==> src/rtl/float_mantissa_divider_if.sv <==
// float_mantissa_divider_if: operand/result handshake bundle for the significand divider.
interface float_mantissa_divider_if #(parameter int N = 8);
    logic         valid_in;
    logic         ready_in;
    logic [N-1:0] dividend;
    logic [N-1:0] divisor;
    logic         valid_out;
    logic         ready_out;
    logic [N-1:0] quotient;
    logic [1:0]   sticky;
    logic         exp_dec;
    logic         div_zero;
    modport master (
        output valid_in, dividend, divisor, ready_out,
        input  ready_in, valid_out, quotient, sticky, exp_dec, div_zero
    );
    modport slave (
        input  valid_in, dividend, divisor, ready_out,
        output ready_in, valid_out, quotient, sticky, exp_dec, div_zero
    );
endinterface

==> src/rtl/float_mantissa_divider.sv <==
// float_mantissa_divider: restoring significand divider, one quotient bit per clock.
// Optional FLOAT_MANTISSA_DIVIDER_EARLY_EXIT_EN stops as soon as the partial remainder is zero.
module float_mantissa_divider #(parameter int N = 8) (
    input logic clock,
    input logic reset,
    float_mantissa_divider_if.slave io
);
    typedef enum logic [1:0] {IDLE, CALC, DONE} state_t;
    localparam int CW = $clog2(N + 2);
    state_t state, state_nx;
    logic [N:0] r, diff;
    logic [N-1:0] b;
    logic [N+1:0] q, q_nx;
    logic [CW-1:0] cnt;
    logic ge, zero_rem, fin, accept;
    logic [N-1:0] quotient;
    logic [1:0] sticky;
    logic exp_dec, div_zero;
    always_comb begin
        ge = r >= {1'b0, b};
        diff = ge ? r - {1'b0, b} : r;
        q_nx = q | ((N + 2)'(ge) << cnt);
        zero_rem = diff == '0;
`ifdef FLOAT_MANTISSA_DIVIDER_EARLY_EXIT_EN
        fin = cnt == '0 || zero_rem;
`else
        fin = cnt == '0;
`endif
        accept = state == IDLE && io.valid_in;
        state_nx = state == IDLE ? (io.valid_in ? ((io.divisor == '0 || io.dividend == '0) ? DONE : CALC) : IDLE)
                 : state == CALC ? (fin ? DONE : CALC)
                 : (io.ready_out ? IDLE : DONE);
    end
    always_ff @(posedge clock) begin
        if (reset) state <= IDLE;
        else state <= state_nx;
    end
    always_ff @(posedge clock) begin
        if (reset) begin
            r <= '0;
            b <= '0;
            q <= '0;
            cnt <= '0;
            quotient <= '0;
            sticky <= '0;
            exp_dec <= 1'b0;
            div_zero <= 1'b0;
        end else if (accept) begin
            r <= {1'b0, io.dividend};
            b <= io.divisor;
            q <= '0;
            cnt <= CW'(N + 1);
            quotient <= '0;
            sticky <= '0;
            exp_dec <= 1'b0;
            div_zero <= io.divisor == '0;
        end else if (state == CALC) begin
            r <= diff << 1;
            q <= q_nx;
            cnt <= cnt - CW'(1);
            // q_nx below the current bit is still zero, so early exit normalizes identically
            if (fin) begin
                quotient <= q_nx[N+1] ? q_nx[N+1:2] : q_nx[N:1];
                sticky <= q_nx[N+1] ? {q_nx[1], q_nx[0] | !zero_rem} : {q_nx[0], !zero_rem};
                exp_dec <= !q_nx[N+1];
            end
        end
    end
    assign io.ready_in  = state == IDLE;
    assign io.valid_out = state == DONE;
    assign io.quotient  = quotient;
    assign io.sticky    = sticky;
    assign io.exp_dec   = exp_dec;
    assign io.div_zero  = div_zero;
endmodule

==> src/flat_wrapper.sv <==
// flat-port wrapper written by rule: the top's interface ports become plain ports
module float_mantissa_divider_flat 
#(parameter int N = 8)
  (clock, reset, io_valid_in, io_dividend, io_divisor, io_ready_out, io_ready_in, io_valid_out, io_quotient, io_sticky, io_exp_dec, io_div_zero);
  float_mantissa_divider_if #(.N(N)) io_i ();
  input logic clock;
  input logic reset;
  input wire logic [$bits(io_i.valid_in)-1:0] io_valid_in;
  input wire logic [$bits(io_i.dividend)-1:0] io_dividend;
  input wire logic [$bits(io_i.divisor)-1:0] io_divisor;
  input wire logic [$bits(io_i.ready_out)-1:0] io_ready_out;
  output wire logic [$bits(io_i.ready_in)-1:0] io_ready_in;
  output wire logic [$bits(io_i.valid_out)-1:0] io_valid_out;
  output wire logic [$bits(io_i.quotient)-1:0] io_quotient;
  output wire logic [$bits(io_i.sticky)-1:0] io_sticky;
  output wire logic [$bits(io_i.exp_dec)-1:0] io_exp_dec;
  output wire logic [$bits(io_i.div_zero)-1:0] io_div_zero;
  assign io_i.valid_in = io_valid_in;
  assign io_i.dividend = io_dividend;
  assign io_i.divisor = io_divisor;
  assign io_i.ready_out = io_ready_out;
  assign io_ready_in = io_i.ready_in;
  assign io_valid_out = io_i.valid_out;
  assign io_quotient = io_i.quotient;
  assign io_sticky = io_i.sticky;
  assign io_exp_dec = io_i.exp_dec;
  assign io_div_zero = io_i.div_zero;
  float_mantissa_divider #(.N(N)) u_core (.clock(clock), .reset(reset), .io(io_i));
endmodule
==> config.mk <==
export PLATFORM = ihp-sg13g2
export DESIGN_NAME = float_mantissa_divider_flat
export DESIGN_NICKNAME = d
export VERILOG_FILES = /design/src/rtl/float_mantissa_divider_if.sv /design/src/rtl/float_mantissa_divider.sv /design/src/flat_wrapper.sv
export SDC_FILE = /design/constraint.sdc
export NUM_CORES = 1
export LEC_CHECK = 0
export ABC_AREA = 0
export BUFFER_PORTS_ARGS = -buffer_cell sg13g2_buf_4
export CORE_AREA = 35 35 141 144
export DETAILED_ROUTE_END_ITERATION = 6
export DIE_AREA = 0 0 176 179
export PLACE_DENSITY_LB_ADDON = 0.2
export SYNTH_ARGS = -nofsm -noshare
export SYNTH_HDL_FRONTEND = slang
export SYNTH_SLANG_ARGS = --single-unit
==> constraint.sdc <==
create_clock -name clock -period 3.6 [get_ports clock]
set_clock_uncertainty 0.05 [all_clocks]
set_input_delay 0.54 -clock clock [delete_from_list [all_inputs] [get_ports clock]]
set_output_delay 0.54 -clock clock [all_outputs]
set_load 0.03 [all_outputs]
==> qor.csv, run 1 <==
metric,value,unit
Pleak,352,nW
fin crit period,1920,ps
clock slew seen by the registers of the worst setup and hold paths,50,ps
post-synth cell types,30,
Pins Over Slew Limit,0,
Hold WC Path Type,flip-flop to flip-flop,
Mapped Cells,337,
routed len/inst,23.8,µm
CP required,3650,ps
pwr dens,206,nW/µm²
r2r worst-path depth,9,
RD Place Congestion,0.488,
Clock Tree Root,buf_4,
DR iter-0 viols,80,
reg2reg setup slack,1680,ps
worst hold slack,236,ps
DRT Pass-1 Iters,4,
fmax,0.521,GHz
Clock power frac,17.0,%
Worst R2R Start,u_core.b[1],
Layout Nets,444,
"Cell Area, Synth",4930,µm²
max-cap check violation count,0,
number of global-route vias before repair,2625,
FP Rows,28,
worst-skew pair later-pin latency,230,ps
detailed placement HPWL,8150,µm
Resized cells post-CTS,0,
Placed Cells,413,
"Hold-fix buffers, CTS",0,
IO Count,34,
synthesis-to-layout area growth,18.9,%
Avg Inst Size Synth,14.6,µm²
worst slew pin tran,407,ps
worst hold path depth,2,
DRC Markers,0,
Worst Setup SP,u_core.b[1],
I/O Buffers,33,
fraction of power spent switching nets,24.3,%
core area,11200,µm²
share of the clock period used by the worst path,53.3,%
Die Wd,176,µm
worst vdd ir,3.37,mV
Worst Path Max Fanout,7,
initial core utilization,44.1,%
num tapcells,0,
normalized max-slew margin,83.8,%
share of layout cells above drive strength 1,11.8,%
H-tree depth,3,
TritonCTS Buffers,9,
status,completed,
sequential fraction of the synthesis area,44.7,%
Setup Buffers After CTS,0,
Sink Count,45,
global-route wire length before repair,16200,µm
endpoints failing hold,0,
kind of critical path,flip-flop to flip-flop,
Reg power frac,61.1,%
"worst slack, placed",1720,ps
die area,31500,µm²
pin count of the biggest net entering global routing,9,
max-fanout violation count,0,
# diodes,0,
gr ovfl total,0,
CP endpoint kind,flip-flop,
vias,2485,
clk buf depth,2,
register bit total from synthesis,45,
Comb power frac,21.9,%
sw power,293,µW
setup violators final,0,
Via density,5.85,
synth warn,1,
GR Util All Layers,4.47,%
Die H,179,µm
HP Start,u_core.q[3],
Worst setup SP type,flip-flop,
drt total wl,10100,µm
clock tree from TritonCTS,done,
RSZ-0062 raised after global routing,no,
Worst Path Arrival,1970,ps
ANT nets after route,0,
final worst slack,1680,ps
reg2reg end,u_core.io.sticky[0],
Internal,913,µW
Total Power,1.21,mW
final std cells w/o fill,425,
final setup TNS,0,ps
hold endpoint,u_core.q[3],
initial antenna violation count,0,
==> worst max-delay path, cell delays in order (launching register included) <==
cell and delay [ps]:
dfrbpq_1 230, nand2b_1 130, a221oi_1 320, or3_1 180, a21oi_2 120, or2_1 230
nor4_2 160, o21ai_1 90, nor4_1 170, a21oi_1 110
==> area by class of cell <==
cell class	instances	area, µm²
clock buffers	9	131
clock inverters	3	16.3
fillers	669	5320
inverters	13	70.8
multi-input cells	264	2540
flip-flops and latches	45	2200
tie cells	45	327
repair buffers	46	573
==> kinds of logic after synthesis <==
family                 share of synthesized area (%)
multiplexers                                    2.21
AO/OA/AOI/OAI                                   19.5
other                                          0.147
buffers and inverters                           3.64
AND/OR/NAND/NOR                                 25.4
XOR/XNOR                                        4.42
flip-flops                                      44.7
==> routing by layer <==
metal	vias up	wire, µm	global-route usage, %
Metal4	3	247	0.128
Metal3	49	4510	7.36
Metal5	-	37	0
Metal2	1109	5310	10.8
Metal1	1324	-	-
==> cell usage after synthesis (all sizes together) <==
master	instances	share of area (%)
nor3	7	1.4
o21ai	29	5.3
nor4	10	2.9
buf	14	2.2
nand3	4	0.74
mux2	6	2.2
a21oi	49	9.2
nand3b	2	0.52
a221oi	5	1.5
nand2b	10	1.8
nor2b	12	2.3
or4	2	0.59
tiehi	1	0.15
or2	4	0.74
dfrbpq	45	45
xor2	4	1.2
or3	3	0.77
and2	3	0.55
nor2	43	6.4
nand2	45	6.6
xnor2	11	3.2
a21o	4	1.0
a22oi	11	2.4
inv	13	1.4
==> power groups by stage <==
stage,logic (mW),clock network (mW),registers [mW]
floorplan,0.198,0,0.740
global placement,0.259,0,0.746
detailed placement,0.262,0,0.747
CTS,0.263,0.215,0.738
global route,0.292,0.232,0.740
finish,0.264,0.205,0.738
==> how the worst max path moves through the flow <==
stage | endpoint | slack [ps] | cells after the start
3_3_place_gp | u_core.io.sticky[0] | 1750 | 9
2_1_floorplan | u_core.io.sticky[0] | 1960 | 10
3_5_place_dp | u_core.io.sticky[0] | 1720 | 9
4_1_cts | u_core.io.sticky[0] | 1700 | 9
6_report | u_core.io.sticky[0] | 1680 | 9
5_1_grt | u_core.io.sticky[0] | 1470 | 9
==> flip-flops by register name, indices dropped and copies added (netlist names) <==
| signal | cells |
|---|---|
| u_core.state | 2 |
| u_core.b | 8 |
| u_core.io.quotient | 8 |
| u_core.cnt | 4 |
| u_core.io.div_zero | 1 |
| u_core.r | 9 |
| u_core.io.sticky | 2 |
| u_core.q | 10 |
| u_core.io.exp_dec | 1 |
==> through the flow <==
step / cell area [µm²] / utilization [%]
after detailed placement: 5710 / 51.1
final: 5860 / 52.4
after global routing: 5860 / 52.4
after floorplan: 5250 / -
after CTS: 5860 / 52.4
after global placement: 5710 / 51.1
==> cells in the final DEF (no fill, tap or decap) <==
| cell | count |
|---|---|
| a22oi_1 | 11 |
| nand2_1 | 45 |
| nor3_2 | 1 |
| a21oi_2 | 2 |
| and2_1 | 3 |
| nor2_1 | 42 |
| a221oi_1 | 5 |
| tiehi | 45 |
| a21o_1 | 4 |
| nor4_2 | 3 |
| inv_1 | 16 |
| dfrbpq_1 | 45 |
| nor3_1 | 6 |
| or4_1 | 2 |
| mux2_1 | 6 |
| nand2b_1 | 10 |
| nor2b_1 | 11 |
| or2_1 | 4 |
| buf_1 | 13 |
| xor2_1 | 4 |
| xnor2_1 | 11 |
| a21oi_1 | 47 |
| nor4_1 | 7 |
| nand3_1 | 4 |
| buf_4 | 42 |
| nand3b_1 | 2 |
| nor2b_2 | 1 |
| o21ai_1 | 29 |
| nor2_2 | 1 |
| or3_1 | 3 |
Power figures use the tool's default switching activity.
==> inputs of run 2 (changes only) <==
ABC_AREA = 1   (was 0)
CORE_AREA = 35 35 138 141   (was 35 35 141 144)
DIE_AREA = 0 0 173 176   (was 0 0 176 179)
clock period = 2 ns   (was 3.6 ns; I/O delays follow)
==> qor.csv, run 2 <==
metric,value,unit
sequential fraction of the synthesis area,47.1,%
I/O Buffers,33,
IO Count,34,
CP Buf/Inv Count,2,
fillcell total,624,
CP required,2070,ps
status,completed,
HP Start,reset,
cell area after placement,5480,µm²
DR iter-0 viols,109,
endpoints failing hold,0,
Worst setup SP type,flip-flop,
Reg power frac,59.6,%
Largest Register,u_core.q,
max-cap check violation count,0,
final core occ,54.0,%
worst-skew pair later-pin latency,230,ps
FP Rows,27,
DRT Pass-1 Iters,4,
worst slew pin tran,364,ps
initial core utilization,44.6,%
fmax,0.557,GHz
core area,10500,µm²
RD Place Congestion,0.483,
Sink Count,45,
synth warn,1,
Internal,1.66,mW
TritonCTS Buffers,9,
fraction of power spent switching nets,25.3,%
main flop type after synthesis,dfrbpq_1,
clock tree from TritonCTS,done,
num tapcells,0,
Total Power,2.22,mW
clk buf depth,2,
Worst R2R Start,u_core.b[0],
routed len/inst,22.1,µm
gr ovfl total,0,
Layout Nets,452,
vias,2319,
"Cell Area, Synth",4680,µm²
Largest regs,"u_core.q (10), u_core.r (9)",
Comb power frac,23.6,%
share of layout cells above drive strength 1,15.9,%
worst vdd ir,4.01,mV
die area,30400,µm²
synthesis-to-layout area growth,21.1,%
pwr dens,391,nW/µm²
Via density,5.36,
Synth top area share,47.1,%
drt total wl,9580,µm
r2r worst-path depth,19,
"most common cell after layout, fill and taps aside",nand2_1,
final instance area,5670,µm²
"Critical Path, Cell by Cell",inv_4 > nor2_2 > o21ai_1 > nand2_1 > nand2_2 > nand2_2 > nand2_2 > nand2_2 > nand2_2 > nand2_2 > nand3_1 > nand3_1 > nand2_2 > buf_4 > nand3_1 > nand2_1 > nand3_1 > nor3_2 > nor2_1,
kind of cell adding the most delay to the critical path,simple AND/OR/NAND/NOR gates,
reg2reg end,u_core.io.sticky[0],
setup violators final,0,
global-route wire length before repair,15000,µm
kind of critical path,flip-flop to flip-flop,
register area,2210,µm²
worst hold path depth,2,
clock slew seen by the registers of the worst setup and hold paths,50,ps
post-synth cell types,25,
sw power,560,µW
Worst Path Arrival,1860,ps
post-synth top area cell,dfrbpq_1,
Die H,176,µm
initial antenna violation count,0,
Hold WC Path Type,input port to flip-flop,
# diodes,0,
reg2reg setup slack,200,ps
"most used cell, CP",nand2_2,
dominant cell by count in the synthesized netlist,nand2_1,
register bit total from synthesis,45,
Clock Tree Root,buf_4,
DRC Markers,0,
number of global-route vias before repair,2414,
Clock power frac,16.8,%
CP max stage cell,dfrbpq_1,
Pleak,323,nW
multi-input logic area,2140,µm²
max-fanout violation count,0,
"commonest cells after routing, fill and taps aside","65 x nand2_1, 45 x buf_4, 45 x tiehi",
max reg flops,10,
hold endpoint,u_core.cnt[3],
"Hold-fix buffers, CTS",0,
pin count of the biggest net entering global routing,9,
normalized max-slew margin,85.5,%
CP endpoint kind,flip-flop,
share of the clock period used by the worst path,89.8,%
Mapped Cells,336,
ANT nets after route,0,
Worst Path Max Fanout,8,
crit-path max cell delay,210,ps
top post-synthesis cells by area,"dfrbpq_1 47%, nand2_1 10%, nor2_1 6.5%",
Avg Inst Size Synth,13.9,µm²
Pins Over Slew Limit,0,
GR Util All Layers,4.25,%
H-tree depth,3,
Synth top cells by count,"65 x nand2_1, 45 x dfrbpq_1, 42 x nor2_1",
detailed placement HPWL,7780,µm
fin crit period,1800,ps
Die Wd,173,µm
-- run 2: cell count changes after synthesis, sizes merged, moves of 5 or more --
cell	change
nand2b	-5
nor2b	-7
nand2	+30
nor3	-5
mux2	-6
inv	+24
nand3	+15
a221oi	-5
xnor2	-5
a21oi	-17
nor4	-6
-- run 2: kinds of logic (layout without fill, tap and decap cells) --
kind of cell	after synthesis	count (layout)	synth area share (%)
xor gates and xnor gates	10	10	3.10
buffers and inverters	48	101	7.25
other	1	45	0.155
and+or+nand+nor	159	159	27.5
DFF	45	45	47.1
AOI/OAI and AO/OA	73	73	14.9
-- run 2: final cells by class --
class | count | share of cell area, %
Clock buffer | 9 | 2.31
Clock inverter | 3 | 0.288
Inverter | 37 | 3.71
Multi-Input combinational cell | 242 | 37.7
Sequential cell | 45 | 38.9
Tie cell | 45 | 5.76
Timing Repair Buffer | 52 | 11.3
-- run 2: worst max-delay path by stage --
stage / start / endpoint / slack, ps / depth (start not counted)
2_1_floorplan: u_core.b[0] / u_core.io.quotient[1] / 370 / 20
3_5_place_dp: u_core.b[0] / u_core.io.sticky[0] / 90 / 19
3_3_place_gp: u_core.b[0] / u_core.io.sticky[0] / 160 / 19
5_1_grt: u_core.b[0] / u_core.io.sticky[0] / -0.1 / 20
6_report: u_core.b[0] / u_core.io.sticky[0] / 200 / 19
4_1_cts: u_core.r[0] / u_core.io.sticky[0] / 70 / 18
-- run 2: power groups by stage --
stage               clock network, mW  registers [mW]  logic (mW)
finish                          0.372            1.32       0.523
global route                    0.421            1.33       0.581
CTS                             0.384            1.32       0.503
detailed placement                  0            1.34       0.501
global placement                    0            1.34       0.493
floorplan                           0            1.34       0.384
-- run 2: worst register-to-register path, stage by stage (launching register included) --
cell and delay [ps]:
dfrbpq_1 210, inv_4 40, nor2_2 40, o21ai_1 120, nand2_1 90, nand2_2 50, nand2_2 50, nand2_2 40
nand2_2 50, nand2_2 40, nand2_2 50, nand3_1 60, nand3_1 120, nand2_2 100, buf_4 140, nand3_1 110
nand2_1 80, nand3_1 110, nor3_2 90, nor2_1 50
-- run 2: through the flow --
step	instances	setup slack [ps]	TNS [ps]	hold slack, ps
global route	433	-0.0955	-0.0955	168
CTS	431	72.9	0	177
floorplan	380	369	0	227
global placement	419	162	0	241
finish	433	204	0	189
detailed placement	419	87.2	0	244
-- run 2: repair_timing --
action,in CTS,in global routing
gates resized for setup,0,7
setup buffers,0,2
endpoints found under the setup margin,0,9
-- run 2: metal layers --
metal / global-route usage [%] / vias up / routed length [µm]
Metal1: - / 1273 / -
Metal2: 10.8 / 1014 / 5230
Metal3: 6.71 / 32 / 4190
Metal4: 0 / 0 / 155
Metal5: 0 / - / 0
==> inputs of run 3 (changes only) <==
CAP_MARGIN = 20   (was not set)
CELL_PAD_IN_SITES_DETAIL_PLACEMENT = 0   (was not set)
CELL_PAD_IN_SITES_GLOBAL_PLACEMENT = 1   (was not set)
CORE_AREA = 24 24 127 130   (was 35 35 138 141)
DIE_AREA = 0 0 151 154   (was 0 0 173 176)
==> qor.csv, run 3 (synthesized netlist as in run 2, its figures left out) <==
metric,value,unit
status,completed,
pin count of the biggest net entering global routing,9,
setup violators final,0,
CP endpoint kind,flip-flop,
die area,23300,µm²
fmax,0.553,GHz
pwr dens,390,nW/µm²
initial antenna violation count,0,
TritonCTS Buffers,9,
share of the clock period used by the worst path,90.4,%
detailed placement HPWL,7550,µm
share of layout cells above drive strength 1,15.5,%
routed len/inst,21.2,µm
fraction of power spent switching nets,25.0,%
IO Count,34,
ANT nets after route,0,
Hold WC Path Type,input port to flip-flop,
Pleak,321,nW
"Critical Path, Cell by Cell",inv_4 > nor2_2 > o21ai_1 > nand2_1 > nand2_2 > nand2_2 > nand2_2 > nand2_2 > nand2_2 > nand2_2 > nand3_1 > nand3_1 > nand2_2 > nand3_1 > nand2_2 > buf_1 > nor2_1 > inv_1 > a21oi_1,
Reg power frac,59.6,%
kind of cell adding the most delay to the critical path,simple AND/OR/NAND/NOR gates,
final worst slack,192,ps
worst slew pin tran,372,ps
max-fanout violation count,0,
Sink Count,45,
normalized max-slew margin,85.1,%
num tapcells,0,
Layout Nets,457,
"most common cell after layout, fill and taps aside",nand2_1,
Internal,1.67,mW
Comb power frac,24.0,%
drt total wl,9300,µm
worst-skew pair later-pin latency,230,ps
FP Rows,27,
clk buf depth,2,
kind of critical path,flip-flop to flip-flop,
clock tree from TritonCTS,done,
initial core utilization,44.6,%
vias,2328,
CP Buf/Inv Count,3,
final std cells w/o fill,438,
gr ovfl total,0,
core area,10500,µm²
CP max stage cell,dfrbpq_1,
Die Wd,151,µm
"commonest cells after routing, fill and taps aside","65 x nand2_1, 45 x dfrbpq_1, 45 x tiehi",
Pins Over Slew Limit,0,
global-route wire length before repair,15300,µm
worst vdd ir,11.4,mV
DRC Markers,0,
Placed Cells,421,
fin crit period,1810,ps
RSZ-0062 raised after global routing,yes,
synthesis-to-layout area growth,21.8,%
GR Util All Layers,5.89,%
number of global-route vias before repair,2488,
DR iter-0 viols,124,
I/O Buffers,33,
Worst Path Max Fanout,8,
Clock power frac,16.4,%
"worst slack, placed",78.4,ps
RD Place Congestion,0.449,
Largest Register,u_core.q,
Via density,5.32,
endpoints failing hold,0,
sw power,554,µW
clock slew seen by the registers of the worst setup and hold paths,40,ps
# diodes,0,
crit-path max cell delay,220,ps
Die H,154,µm
Total Power,2.22,mW
"most used cell, CP",nand2_2,
worst hold slack,190,ps
Worst setup SP type,flip-flop,
max-cap check violation count,0,
Worst Path Arrival,1860,ps
Clock Tree Root,buf_4,
H-tree depth,3,
max reg flops,10,
DRT Pass-1 Iters,4,
CP required,2050,ps
Largest regs,"u_core.q (10), u_core.r (9)",
[run 3: power groups by stage]
stage | Sequential, mW | Combinational, mW | Clock [mW]
finish | 1.32 | 0.533 | 0.364
global route | 1.33 | 0.605 | 0.419
CTS | 1.32 | 0.505 | 0.380
detailed placement | 1.34 | 0.503 | 0
global placement | 1.34 | 0.501 | 0
floorplan | 1.34 | 0.384 | 0
[run 3: what timing repair did]
action | 4_1_cts | 5_1_grt
hold buffers | 0 | 0
setup endpoints to repair | 0 | 12
gates resized for setup | 0 | 6
setup buffers | 0 | 5
[run 3: cell type report]
type	count	area, µm²
clock inverters	3	16.3
repair buffers	57	670
inverters	37	210
clock buffers	9	131
tie cells	45	327
multi-input cells	242	2140
fillers	621	4790
flip-flops and latches	45	2200
[run 3: final timing paths]
path	startpoint	endpoint	slack [ps]	cells past startpoint
max	u_core.b[0]	u_core.io.exp_dec	190	19
min	io_divisor[6]	u_core.b[6]	190	3
max reg2reg	u_core.b[0]	u_core.io.exp_dec	190	19
min reg2reg	u_core.io.div_zero	u_core.io.div_zero	250	2
[run 3: metal layers]
metal   routed length [µm]  share of wire (%)  global-route usage, %
Metal2                4810                 52                   14.4
Metal3                4270                 46                   9.58
Metal4                 189                2.0                      0
Metal5                  29               0.31                      0
[run 3: tightest hold or removal path, cell delays in order]
cell	delay, ps
buf_4	60
nand2_1	40
o21ai_1	40
[run 3: stage by stage]
| step | cell area, µm² | TNS, ps | util, % |
|---|---|---|---|
| 6_report | 5700 | 0 | 54.3 |
| 5_1_grt | 5700 | -20.1 | 54.3 |
| 4_1_cts | 5640 | 0 | 53.8 |
| 3_5_place_dp | 5490 | 0 | 52.4 |
| 3_3_place_gp | 5490 | 0 | 52.4 |
| 2_1_floorplan | 5000 | 0 | - |
